<file path="src/rtl/core_types_pkg.sv">
// Shared core types for the fetch predictor.
// Holds the LHT geometry and ASID width constants, the LHT hash mode, the
// context-update FSM states, and a small integer helper used when sizing
// chunked XOR folds.
package core_types_pkg;

   localparam int LHT_INDEX_WIDTH       = 8;
   localparam int ASID_WIDTH            = 9;
   localparam int LHT_ENTRIES_PER_BLOCK = 2;

   typedef enum logic {
      LHT_HASH_LEGACY = 1'b0,
      LHT_HASH_FOLD   = 1'b1
   } lht_hash_mode_t;

   typedef enum logic [1:0] {
      CTX_RUN   = 2'd0,
      CTX_DRAIN = 2'd1,
      CTX_SWAP  = 2'd2
   } lht_ctx_state_t;

   // Number of w-bit chunks needed to cover n bits.
   function automatic int ceil_div(input int n, input int w);
      return (n + w - 1) / w;
   endfunction

endpackage

</file>
<file path="src/rtl/lht_index_fold.sv">
// Single-lane LHT index hash (purely combinational).
// Ports:
//   pc_i     [31:0]          fetch PC of this lane
//   asid_i   [ASID_W-1:0]    current address-space id
//   mode_i                   LEGACY: low PC index bits ^ folded ASID
//                            FOLD  : XOR of all index-wide chunks of PC[31:OFFSET] ^ folded ASID
//   index_o  [INDEX_WIDTH-1:0] resulting LHT index
module lht_index_fold
   import core_types_pkg::*;
#(
   parameter int INDEX_WIDTH = LHT_INDEX_WIDTH,
   parameter int OFFSET      = LHT_ENTRIES_PER_BLOCK + 1,
   parameter int ASID_W      = ASID_WIDTH
) (
   input  logic [31:0]            pc_i,
   input  logic [ASID_W-1:0]      asid_i,
   input  lht_hash_mode_t         mode_i,
   output logic [INDEX_WIDTH-1:0] index_o
);

   localparam int PC_BITS = 32 - OFFSET;
   localparam int NPC     = ceil_div(PC_BITS, INDEX_WIDTH);
   localparam int NAS     = ceil_div(ASID_W, INDEX_WIDTH);

   // Zero-extended copies so that the last (partial) chunk reads as zero-padded.
   logic [NPC*INDEX_WIDTH-1:0] pc_ext;
   logic [NAS*INDEX_WIDTH-1:0] asid_ext;
   logic [INDEX_WIDTH-1:0]     pc_fold;
   logic [INDEX_WIDTH-1:0]     asid_fold;

   // PC bits below OFFSET select within a fetch block and never reach the index.
   logic unused_pc_lsb;
   assign unused_pc_lsb = ^pc_i[OFFSET-1:0];

   always_comb begin
      pc_ext                = '0;
      pc_ext[PC_BITS-1:0]   = pc_i[31:OFFSET];
      asid_ext              = '0;
      asid_ext[ASID_W-1:0]  = asid_i;

      asid_fold = '0;
      for (int k = 0; k < NAS; k++) begin
         asid_fold = asid_fold ^ asid_ext[k*INDEX_WIDTH +: INDEX_WIDTH];
      end

      pc_fold = '0;
      for (int k = 0; k < NPC; k++) begin
         pc_fold = pc_fold ^ pc_ext[k*INDEX_WIDTH +: INDEX_WIDTH];
      end

      if (mode_i == LHT_HASH_FOLD) begin
         index_o = pc_fold ^ asid_fold;
      end else begin
         index_o = pc_ext[INDEX_WIDTH-1:0] ^ asid_fold;
      end
   end

endmodule

</file>
<file path="src/rtl/lht_index_hash_pipe.sv">
// Multi-lane, 2-stage pipelined LHT index hash for the fetch predictor.
// S0 captures the lane PCs and mask on accept; the hash is computed from S0
// into S1, whose registers drive the response. ASID and hash mode live in
// context registers; a context update first drains the pipe so that every
// in-flight request is hashed entirely with the old context.
// Ports:
//   CLK, nRST                          clock, async active-low reset
//   req_valid/req_ready                request handshake
//   req_PC [LANES*32-1:0]              lane l at [l*32 +: 32]
//   req_lane_mask [LANES-1:0]          per-lane valid
//   resp_valid/resp_ready              response handshake
//   resp_index [LANES*INDEX_WIDTH-1:0] lane l at [l*INDEX_WIDTH +: INDEX_WIDTH]
//   resp_lane_mask [LANES-1:0]         mask passed through
//   ctx_update_valid/_ASID/_mode       context change request, held until ready
//   ctx_update_ready                   one-cycle pulse when the new context goes live
module lht_index_hash_pipe
   import core_types_pkg::*;
#(
   parameter int LANES       = 4,
   parameter int INDEX_WIDTH = LHT_INDEX_WIDTH,
   parameter int OFFSET      = LHT_ENTRIES_PER_BLOCK + 1,
   parameter int ASID_W      = ASID_WIDTH
) (
   input  logic                         CLK,
   input  logic                         nRST,
   input  logic                         req_valid,
   output logic                         req_ready,
   input  logic [LANES*32-1:0]          req_PC,
   input  logic [LANES-1:0]             req_lane_mask,
   output logic                         resp_valid,
   input  logic                         resp_ready,
   output logic [LANES*INDEX_WIDTH-1:0] resp_index,
   output logic [LANES-1:0]             resp_lane_mask,
   input  logic                         ctx_update_valid,
   input  logic [ASID_W-1:0]            ctx_update_ASID,
   input  logic                         ctx_update_mode,
   output logic                         ctx_update_ready
);

   // Context registers and FSM
   lht_ctx_state_t   state_q;
   logic [ASID_W-1:0] asid_q;
   lht_hash_mode_t   mode_q;
   logic             ctx_rdy_q;

   // Pipeline registers
   logic                         s0_valid_q, s0_valid_d;
   logic [LANES*32-1:0]          s0_pc_q,    s0_pc_d;
   logic [LANES-1:0]             s0_mask_q,  s0_mask_d;
   logic                         s1_valid_q, s1_valid_d;
   logic [LANES*INDEX_WIDTH-1:0] s1_index_q, s1_index_d;
   logic [LANES-1:0]             s1_mask_q,  s1_mask_d;

   logic s1_adv, s0_adv, req_fire, drain_done;
   logic [LANES*INDEX_WIDTH-1:0] lane_idx;

   assign s1_adv     = !s1_valid_q || resp_ready;
   assign s0_adv     = s0_valid_q && s1_adv;
   // An update request closes the input in the same cycle so no request can
   // slip in between the decision to drain and the context swap.
   assign req_ready  = (state_q == CTX_RUN) && !ctx_update_valid && (!s0_valid_q || s1_adv);
   assign req_fire   = req_valid && req_ready;
   // Pipe is empty as of the next edge: S0 empty and S1 empty or leaving now.
   assign drain_done = !s0_valid_q && (!s1_valid_q || resp_ready);

   assign resp_valid       = s1_valid_q;
   assign resp_index       = s1_index_q;
   assign resp_lane_mask   = s1_mask_q;
   assign ctx_update_ready = ctx_rdy_q;

   // ---- S0 -> S1: per-lane hash with the live context ----
   for (genvar l = 0; l < LANES; l++) begin : g_lane
      lht_index_fold #(
         .INDEX_WIDTH (INDEX_WIDTH),
         .OFFSET      (OFFSET),
         .ASID_W      (ASID_W)
      ) u_fold (
         .pc_i    (s0_pc_q[l*32 +: 32]),
         .asid_i  (asid_q),
         .mode_i  (mode_q),
         .index_o (lane_idx[l*INDEX_WIDTH +: INDEX_WIDTH])
      );
   end

   always_comb begin
      s0_valid_d = s0_valid_q;
      s0_pc_d    = s0_pc_q;
      s0_mask_d  = s0_mask_q;
      // req_fire already implies S0 is empty or moving on this cycle.
      if (req_fire) begin
         s0_valid_d = 1'b1;
         s0_pc_d    = req_PC;
         s0_mask_d  = req_lane_mask;
      end else if (s0_adv) begin
         s0_valid_d = 1'b0;
      end

      s1_valid_d = s1_valid_q;
      s1_index_d = s1_index_q;
      s1_mask_d  = s1_mask_q;
      if (s0_adv) begin
         s1_valid_d = 1'b1;
         s1_mask_d  = s0_mask_q;
         for (int l = 0; l < LANES; l++) begin
            s1_index_d[l*INDEX_WIDTH +: INDEX_WIDTH] =
               s0_mask_q[l] ? lane_idx[l*INDEX_WIDTH +: INDEX_WIDTH] : '0;
         end
      end else if (s1_adv) begin
         s1_valid_d = 1'b0;
      end
   end

   // ---- pipeline register update ----
   always_ff @(posedge CLK or negedge nRST) begin
      if (!nRST) begin
         s0_valid_q <= 1'b0;
         s0_pc_q    <= '0;
         s0_mask_q  <= '0;
         s1_valid_q <= 1'b0;
         s1_index_q <= '0;
         s1_mask_q  <= '0;
      end else begin
         s0_valid_q <= s0_valid_d;
         s0_pc_q    <= s0_pc_d;
         s0_mask_q  <= s0_mask_d;
         s1_valid_q <= s1_valid_d;
         s1_index_q <= s1_index_d;
         s1_mask_q  <= s1_mask_d;
      end
   end

   // ---- context FSM: RUN -> DRAIN -> SWAP -> RUN ----
   always_ff @(posedge CLK or negedge nRST) begin
      if (!nRST) begin
         state_q   <= CTX_RUN;
         asid_q    <= '0;
         mode_q    <= LHT_HASH_LEGACY;
         ctx_rdy_q <= 1'b0;
      end else begin
         ctx_rdy_q <= 1'b0;
         case (state_q)
            CTX_RUN: begin
               if (ctx_update_valid) state_q <= CTX_DRAIN;
            end
            CTX_DRAIN: begin
               // A withdrawn update leaves the context untouched.
               if (!ctx_update_valid) begin
                  state_q <= CTX_RUN;
               end else if (drain_done) begin
                  state_q   <= CTX_SWAP;
                  ctx_rdy_q <= 1'b1;
               end
            end
            CTX_SWAP: begin
               asid_q  <= ctx_update_ASID;
               mode_q  <= lht_hash_mode_t'(ctx_update_mode);
               state_q <= CTX_RUN;
            end
            default: state_q <= CTX_RUN;
         endcase
      end
   end

endmodule
</file>
<file path="config.mk">
export PLATFORM = asap7
export DESIGN_NAME = lht_index_hash_pipe
export DESIGN_NICKNAME = d
export VERILOG_FILES = /design/src/rtl/core_types_pkg.sv /design/src/rtl/lht_index_fold.sv /design/src/rtl/lht_index_hash_pipe.sv
export SDC_FILE = /design/constraint.sdc
export NUM_CORES = 1
export LEC_CHECK = 0
export BUFFER_PORTS_ARGS = -buffer_cell BUFx2_ASAP7_75t_R
export CAP_MARGIN = 20
export CELL_PAD_IN_SITES_DETAIL_PLACEMENT = 0
export CELL_PAD_IN_SITES_GLOBAL_PLACEMENT = 1
export CORE_ASPECT_RATIO = 1.2
export CORE_UTILIZATION = 42
export CORNER = WC
export CTS_BUF_LIST = BUFx8_ASAP7_75t_R
export DETAILED_ROUTE_END_ITERATION = 10
export PLACE_DENSITY_LB_ADDON = 0.1
export SLEW_MARGIN = 20
export SYNTH_ARGS = -nofsm -noshare
export SYNTH_HDL_FRONTEND = slang
export SYNTH_SLANG_ARGS = --single-unit
</file>
<file path="constraint.sdc">
# times in ps, capacitances in fF
create_clock -name CLK -period 1122 [get_ports CLK]
set_clock_uncertainty 15 [all_clocks]
set_input_delay 224.4 -clock CLK [delete_from_list [all_inputs] [get_ports CLK]]
set_output_delay 224.4 -clock CLK [all_outputs]
set_load 0.5 [all_outputs]
</file>
==> flow_summary_export.csv, run 1 <==
group,metric,value,unit
cts,postCtsHoldBufs,0,
synth,syn_inst,754,
setup_path,crit_path_frequent_cell,"BUFx2",
setup_path,worstPathArrival,361,ps
drt,wl_m3,1140,um
final_layout,drive_gt1_share,28.8,%
floorplanning,io_pins,186,
synth,synth_comb_area_leader,"compound AO/OA/AOI/OAI gates",
global_route,grt_usage,8.16,%
timing,finalHoldViolCount,0,
drt,vias_per_cell,6.31,
synth,ys_top_cells_by_area,"DFFASRHQNx1 53%, XNOR2x2 11%, NOR2x1 9.8%",
setup_path,cp_num_cells,4,
timing,period_share,53.5,%
floorplanning,row_count,68,
timing,fmax,1660,MHz
cts,cts_resized,0,
place,portBuffers,173,
cts,clkSinkCount,171,
synth,synth_xor_area_share,11.2,%
cts,htree_levels,4,
synth,ys_seq_elements,171,
floorplanning,die_area,362,sq um
job,maxCapViolCount,0,
hold_path,hp-class,"flop to flop",
setup_path,crit_chain,"BUFx2 -> OR3x1 -> AND4x1 -> BUFx2",
setup_path,r2r-start,"s0_valid_q",
timing,setup_violations,0,
final_layout,layout.nets,1202,
cts,cts_setup_buffers,0,
final_layout,n_fill_cell,1569,
global_route,grt_pass1_vias,7043,
setup_path,crit_fanout,2,
timing,setup_tns,0,ps
global_route,grt_max_degree,82,
outcome,status,"complete, no violations",
timing,finalCriticalPeriod,601,ps
setup_path,path_buf_inv,2,
drt,drt_iter0_drc,157,
cts,cts_made_buffers,17,
cts,clk_latency,93,ps
synth,synth-simple-area-share,13.2,%
final_layout,antenna_cells,0,
setup_path,crit_type,"primary input to output port",
setup_path,r2r_cells,5,
synth,seq_area_frac_synth,53.3,%
setup_path,crit_family,"simple AND/OR/NAND/NOR gates",
drt,drc,0,
global_route,grt_pass1_wl,3690,um
floorplanning,fp.dieH,20.6,um
cts,cts_tree,"done",
global_route,overflow,0,
timing,slew_headroom,25.0,%
synth,synth-compound-area-share,16.0,%
setup_path,start_kind,"primary input",
synth,yosysTopAreaCell,"DFFASRHQNx1",
place,gp_congestion,0.544,
drt,drt-m2-wl,923,um
timing,rsz0062_at_grt,"false",
final_layout,syn_to_final_growth,19.8,%
power_and_ir_drop,cellPowerDensity,3860,mW/mm^2
setup_path,cp_slowest_cell,"OR3x1",
drt,dr_wl_m4,210,um
drt,num_vias,7573,
power_and_ir_drop,power_leakage,1210,nW
synth,syn_avg_cell_area,0.161,sq um
timing,tightest_slew,240,ps
drt,ant_nets,0,
setup_path,critPathCaptureType,"output port",
hold_path,whs_path_depth,2,
place,dp_hpwl,1670,um
drt,dr.pass1.iters,4,
cts,clock-root-buffer,"BUFx8",
setup_path,worst-r2r-setup-slack,591,ps
synth,synthAdderAreaFrac,0,%
floorplanning,die_x,17.5,um
timing,timing.hold.ws,84.5,ps
synth,synth_cell_type_count,21,
synth,synth_top_area_share,53.3,%
floorplanning,core,285,sq um
power_and_ir_drop,peakVddDrop,1.13,mV
synth,ys_warn_count,1,
timing,slew_violations,0,
setup_path,max_stage_delay,51,ps
synth,syn_area,122,sq um
cts,clock_path_buffers,2,
hold_path,whs_endpoint,"resp_index[11]",
hold_path,hp-start,"resp_index[11]",
drt,wl_per_cell,1.99,um
setup_path,r2r_end,"s0_pc_q[83]",
cts,path_clk_slew,24,ps
drt,wirelength,2390,um
floorplanning,initial_core_util,42.7,%
setup_path,cp.required,883,ps
-- layout by cell type (no fill, tap or decap), types with 3 or more instances in the layout --
master,instances
TIEHIx1,171
INVx3,3
OA21x2,5
XNOR2x2,85
AO32x1,32
BUFx8,19
INVx4,3
INVx1,45
OR3x1,33
AO21x1,130
NAND2x1,5
NOR2x1,136
BUFx2,175
DFFASRHQNx1,171
OAI21x1,32
-- worst min-delay path: cells and delay by family, from the launching register on --
family	cells	cell delay, ps
compound gates	1	30
buf+inv	1	15
flops	1	79
-- worst max path at each step --
stage | start | to
after detailed placement | resp_ready | s0_pc_q[87]
after floorplan | resp_ready | req_ready
after global routing | resp_ready | req_ready
after global placement | resp_ready | s0_pc_q[79]
final | resp_ready | req_ready
after CTS | resp_ready | req_ready
-- state kept, by name, indices dropped and copies added, names as in the netlist, 2 cells and up --
register        flops
resp_index         32
asid_q              9
s0_pc_q           116
s0_mask_q           4
resp_lane_mask      4
state_q             2
-- report_power, final --
group | switching (W) | leakage [nW] | internal, W
sequential | 0.0000372 | 387 | 0.000190
combinational | 0.000101 | 757 | 0.000141
clock | 0.0000477 | 69.0 | 0.0000448
-- cell usage after synthesis --
cell type / n
DFFASRHQNx1: 171
NOR2x1: 136
AO21x1: 130
XNOR2x2: 85
BUFx2: 64
INVx1: 43
OR3x1: 33
AO32x1: 32
OAI21x1: 32
BUFx4f: 7
NAND2x1: 5
OA21x2: 5
AND3x1: 2
OR2x2: 2
AND2x2: 1
AND4x1: 1
AND5x2: 1
BUFx3: 1
BUFx6f: 1
OA211x2: 1
TIEHIx1: 1
-- final cells by class --
| class | instances | area [sq um] | share of cell area [%] |
|---|---|---|---|
| Sequential cell | 171 | 64.8 | 44.5 |
| Multi-Input combinational cell | 466 | 49.1 | 33.7 |
| Timing Repair Buffer | 185 | 14.5 | 9.98 |
| Tie cell | 171 | 7.48 | 5.13 |
| Tap cell | 136 | 3.97 | 2.72 |
| Clock buffer | 18 | 3.15 | 2.16 |
| Inverter | 43 | 1.88 | 1.29 |
| Clock inverter | 10 | 0.685 | 0.470 |
-- through the flow --
step                      std cells  area, sq um  power, W  setup WS, ps  util [%]
after floorplan                 924          129  0.000437           582         -
after detailed placement       1168          141  0.000472           468      49.5
after CTS                      1196          145  0.000565           520      50.8
final                          1200          146  0.000562           521      51.2
after global placement         1168          141  0.000470           470      49.5
after global routing           1200          146  0.000587           516      51.2
-- per-layer routing --
metal	part of all wire, %	up-vias	track usage [%]
M1	-	2888	-
M2	39	4218	18.1
M3	48	353	15.7
M4	8.8	112	3.69
M5	4.9	2	2.93
M6	0	0	0
M7	0	-	0
-- logic make-up (layout without fill, tap and decap cells) --
family | count (synthesis) | in the layout
XOR/XNOR | 85 | 85
buffers and inverters | 116 | 256
AO/OA/AOI/OAI | 200 | 200
flip-flops | 171 | 171
AND/OR/NAND/NOR | 181 | 181
other | 1 | 171
No activity file was read; power rests on OpenSTA's default activity.
==> run 2: changes to the inputs <==
==> constraint.sdc (replaced) <==
# times in ps, capacitances in fF
create_clock -name CLK -period 536 [get_ports CLK]
set_clock_uncertainty 15 [all_clocks]
set_input_delay 107.2 -clock CLK [delete_from_list [all_inputs] [get_ports CLK]]
set_output_delay 107.2 -clock CLK [all_outputs]
set_load 0.5 [all_outputs]
==> run 2 against run 1 <==
Worst hold slack worse by 75 ps. Critical path depth down 1. Largest cell class unchanged. Via count down 0.42%. Setup slack worse by 430 ps. Die area unchanged. Count of clock-buffer cells in the layout up 1. Clock power up 120%. Largest power group unchanged.
==> flow_summary_export.csv, run 2 (synthesis results as in run 1) <==
group,metric,value,unit
setup_path,crit_chain,"OR3x1 -> AND4x1 -> BUFx2",
power_and_ir_drop,peakVddDrop,2.82,mV
final_layout,final_common_cell,"BUFx2",
setup_path,cp_slowest_cell,"DFFASRHQNx1",
floorplanning,io_pins,186,
setup_path,crit_fanout,4,
power_and_ir_drop,cellPowerDensity,8120,mW/mm^2
place,portBuffers,173,
timing,tightest_slew,234,ps
timing,fmax,2230,MHz
cts,cts_tree,"done",
timing,finalHoldViolCount,0,
global_route,overflow,0,
final_layout,syn_to_final_growth,20.6,%
drt,drt_iter0_drc,207,
outcome,status,"complete, no violations",
cts,clock_path_buffers,2,
floorplanning,fp.dieH,20.6,um
cts,cts_resized,0,
power_and_ir_drop,power_leakage,1240,nW
cts,clk_latency,93,ps
final_layout,finalNonFillerCells,1211,
drt,drc,0,
setup_path,crit_family,"flip-flops",
final_layout,drive_gt1_share,29.3,%
cts,htree_levels,4,
setup_path,path_buf_inv,1,
floorplanning,die_area,362,sq um
drt,wirelength,2390,um
job,maxCapViolCount,0,
final_layout,layout.nets,1209,
final_layout,largest_reg_flops,116,
cts,postCtsHoldBufs,0,
setup_path,worst-r2r-setup-slack,89,ps
timing,setup_tns,0,ps
cts,cts_setup_buffers,0,
setup_path,max_stage_delay,114,ps
cts,clkSinkCount,171,
timing,rsz0062_at_grt,"false",
place,gp_congestion,0.538,
setup_path,critPathCaptureType,"output port",
hold_path,hp-class,"primary input to async pin",
final_layout,regMostFlops,"s0_pc_q",
drt,num_vias,7541,
drt,vias_per_cell,6.23,
timing,slew_violations,0,
place,dp_hpwl,1750,um
setup_path,cp.required,414,ps
global_route,grt_pass1_vias,7243,
floorplanning,core,285,sq um
cts,path_clk_slew,26,ps
floorplanning,initial_core_util,42.7,%
drt,ant_nets,0,
setup_path,crit_type,"flop to output port",
drt,dr.pass1.iters,4,
global_route,grt_usage,8.23,%
global_route,grt_pass1_wl,3730,um
final_layout,antenna_cells,0,
place,dp_cells,1177,
timing,finalCriticalPeriod,449,ps
drt,wl_per_cell,1.97,um
timing,period_share,83.8,%
setup_path,start_kind,"flop",
floorplanning,row_count,68,
timing,setup_violations,0,
timing,slew_headroom,26.9,%
cts,clock-root-buffer,"BUFx8",
global_route,grt_max_degree,70,
setup_path,worstPathArrival,327,ps
cts,cts_made_buffers,17,
floorplanning,die_x,17.5,um
final_layout,final_cell_mix,"177 x BUFx2, 171 x DFFASRHQNx1, 171 x TIEHIx1",
==> run 2: path summary, 6_finish.rpt <==
path	depth (start not counted)	endpoint	from
min reg2reg	2	resp_index[27]	resp_index[27]
max in group asynchronous	2	resp_index[11]	nRST
max reg2reg	5	s0_pc_q[41]	s0_valid_q
min in group CLK	2	state_q[1]	ctx_update_valid
min	1	s0_pc_q[19]	nRST
max	3	req_ready	s0_valid_q
==> run 2: final cells by class <==
cell class / count / area, sq um
inverters: 43 / 1.88
flip-flops and latches: 171 / 64.8
multi-input cells: 466 / 49.1
fillers: 1546 / 138
clock inverters: 13 / 0.962
well taps: 136 / 3.97
clock buffers: 19 / 3.32
repair buffers: 192 / 15.1
tie cells: 171 / 7.48
==> run 2: metal layers <==
metal	routed length, um	global-route usage [%]
M7	0	0
M6	0	0
M5	117	3.04
M4	214	3.39
M3	1140	15.8
M2	911	18.5
==> run 2: report_power, final <==
group	switching [W]	internal (W)	leakage, nW	total [W]
logic	0.000211	0.000296	777	0.000507
registers	0.0000780	0.000397	387	0.000475
clock network	0.000107	0.000101	76.9	0.000208
==> run 2: metrics by stage <==
step / utilization [%] / setup slack [ps] / hold slack (ps) / total power [W] / instance area (sq um)
after floorplan: - / 144 / 64.0 / 0.000913 / 129
after global placement: 49.9 / 79.6 / 84.4 / 0.000984 / 142
after detailed placement: 49.9 / 79.3 / 85.2 / 0.000988 / 142
after CTS: 51.4 / 82.5 / 11.2 / 0.00120 / 146
after global routing: 51.5 / 71.3 / 5.19 / 0.00124 / 147
final: 51.5 / 86.6 / 9.98 / 0.00119 / 147
==> run 3: changes to the inputs <==
==> constraint.sdc (replaced) <==
# times in ps, capacitances in fF
create_clock -name CLK -period 370 [get_ports CLK]
set_clock_uncertainty 15 [all_clocks]
set_input_delay 74 -clock CLK [delete_from_list [all_inputs] [get_ports CLK]]
set_output_delay 74 -clock CLK [all_outputs]
set_load 0.5 [all_outputs]
==> run 3 against run 2 <==
The run now ends with setup timing unresolved. Wire length is 7.1% higher. Combinational power is 53% higher. Via count is 9.9% higher. Global-route usage is 0.51 points higher. First-iteration DRC count is 11% lower. Setup slack worse by 110 ps. Final cell count is 14% higher. Critical path type is now flop to flop. Critical endpoint is now s0_pc_q[18]. Highest routed layer unchanged.
==> flow_summary_export.csv, run 3 (synthesis results as in run 1) <==
group,metric,value,unit
cts,cts_tree,"done",
floorplanning,die_area,362,sq um
power_and_ir_drop,power_switching,0.000596,W
job,maxCapViolCount,0,
drt,ant_nets,0,
setup_path,crit_path_end,"s0_pc_q[18]",
final_layout,layout.nets,1373,
timing,finalCriticalPeriod,395,ps
floorplanning,fp.dieH,20.6,um
outcome,status,"finished with violations",
setup_path,r2r_end,"s0_pc_q[18]",
drt,drc,0,
final_layout,drive_gt1_share,39.7,%
cts,clock-root-buffer,"BUFx8",
global_route,overflow,0,
global_route,grt_pass1_vias,7873,
timing,setup_tns,-1786,ps
cts,path_clk_slew,29,ps
hold_path,hp-class,"primary input to flop",
power_and_ir_drop,seq_power_share,38.4,%
final_layout,finalNonFillerCells,1375,
place,gp_congestion,0.541,
drt,wl_per_cell,1.86,um
final_layout,largest_reg_flops,116,
setup_path,start_kind,"flop",
setup_path,worst-r2r-setup-slack,-25,ps
place,dp_cells,1204,
floorplanning,core,285,sq um
place,pre_cts_ws,-23.8,ps
power_and_ir_drop,p_clk_share,18.2,%
final_layout,antenna_cells,0,
timing,period_share,107,%
final_layout,final_common_cell,"BUFx2",
floorplanning,io_pins,186,
setup_path,startpoint,"s0_valid_q",
power_and_ir_drop,swShare,33.3,%
timing,fmax,2530,MHz
setup_path,cp.required,419,ps
timing,final.setup.worst_slack,-24.9,ps
final_layout,n_fill_cell,1614,
power_and_ir_drop,internal_power,0.00119,W
timing,slew_headroom,38.6,%
setup_path,worstPathArrival,444,ps
setup_path,crit_fanout,12,
power_and_ir_drop,cellPowerDensity,11100,mW/mm^2
floorplanning,die_x,17.5,um
timing,finalHoldViolCount,0,
power_and_ir_drop,power,0.00179,W
cts,cts_made_buffers,17,
final_layout,regMostFlops,"s0_pc_q",
cts,clkSinkCount,171,
drt,wirelength,2560,um
drt,num_vias,8287,
drt,dr.pass1.iters,4,
cts,clock_path_buffers,2,
global_route,grt_usage,8.74,%
drt,vias_per_cell,6.03,
final_layout,final_cell_mix,"314 x BUFx2, 171 x DFFASRHQNx1, 171 x TIEHIx1",
place,dp_hpwl,1830,um
setup_path,critPathCaptureType,"flop",
outcome,failed_checks,"setup timing",
setup_path,r2r-start,"s0_valid_q",
cts,clk_latency,95,ps
floorplanning,row_count,68,
final_layout,syn_to_final_growth,33.0,%
drt,drt_iter0_drc,184,
setup_path,crit_type,"flop to flop",
power_and_ir_drop,combPwrFrac,43.4,%
place,portBuffers,173,
power_and_ir_drop,peakVddDrop,3.49,mV
global_route,grt_max_degree,76,
timing,timing.hold.ws,15.0,ps
cts,htree_levels,4,
setup_path,r2r_cells,6,
timing,slew_violations,0,
timing,setup_violations,122,
timing,tightest_slew,197,ps
timing,rsz0062_at_grt,"true",
floorplanning,initial_core_util,42.7,%
power_and_ir_drop,power_leakage,1520,nW
global_route,grt_pass1_wl,4000,um
[run 3: changes by cell type in the layout (fill, tap and decap cells not counted), moves of 2 or more]
cell / previous run / this run
NOR2x2: 0 / 8
INVx5: 3 / 1
BUFx3: 1 / 11
BUFx6f: 7 / 15
INVx6: 0 / 4
BUFx8: 20 / 22
INVx1: 47 / 43
NOR2x1: 136 / 128
BUFx2: 177 / 314
BUFx4f: 0 / 2
BUFx10: 2 / 0
BUFx12f: 0 / 8
[run 3: worst max-delay path, cell delays in order (launching register included)]
cell and delay [ps]:
DFFASRHQNx1 95, OR3x1 57, AND5x2 58, BUFx6f 44, BUFx6f 42, NAND2x2 17, OA21x2 32
[run 3: worst min-delay path by stage]
stage	depth (start not counted)	from	slack (ps)	endpoint
after floorplan	0	nRST	31	asid_q[0]
after CTS	2	nRST	4	s0_pc_q[11]
final	4	req_PC[18]	15	s0_pc_q[18]
after global placement	2	resp_index[4]	84	resp_index[4]
after global routing	3	req_PC[13]	11	s0_pc_q[13]
after detailed placement	2	resp_index[22]	85	resp_index[22]
[run 3: layout make-up]
cell class                      instances  area (sq um)  share of cell area [%]
Clock buffer                           21          3.67                    2.27
Clock inverter                         11          1.05                   0.649
Inverter                               43          1.88                    1.16
Multi-Input combinational cell        466          49.8                    30.8
Sequential cell                       171          64.8                    40.1
Tap cell                              136          3.97                    2.45
Tie cell                              171          7.48                    4.62
Timing Repair Buffer                  356          29.1                    18.0
[run 3: timing repair]
| item | in CTS | in global routing |
|---|---|---|
| endpoints found under the hold margin | 161 | 2 |
| setup endpoints to repair | 150 | 157 |
| hold buffers | 130 | 1 |
| gates cloned | 4 | 0 |
| setup buffers | 2 | 2 |
| gates resized for setup | 25 | 10 |
| pin swaps | 2 | 26 |
[run 3: power groups by stage]
stage	logic (W)	registers, W	clock network [W]
after global routing	0.000821	0.000697	0.000344
final	0.000777	0.000686	0.000325
after detailed placement	0.000750	0.000696	0
after global placement	0.000744	0.000696	0
after floorplan	0.000648	0.000677	0
after CTS	0.000779	0.000689	0.000332
[run 3: routing by layer]
| metal | wire, um | vias up | GRT usage, % |
|---|---|---|---|
| M1 | - | 3234 | - |
| M2 | 987 | 4588 | 19.6 |
| M5 | 117 | 0 | 2.96 |
| M6 | 0 | 0 | 0 |
| M4 | 187 | 109 | 2.88 |
| M3 | 1260 | 356 | 17.5 |
| M7 | 0 | - | 0 |
[run 3: stage by stage]
| stage | utilization (%) | cell area [sq um] |
|---|---|---|
| final | 56.8 | 162 |
| after global routing | 56.8 | 162 |
| after CTS | 56.6 | 161 |
| after detailed placement | 50.9 | 145 |
| after global placement | 50.9 | 145 |
| after floorplan | - | 130 |
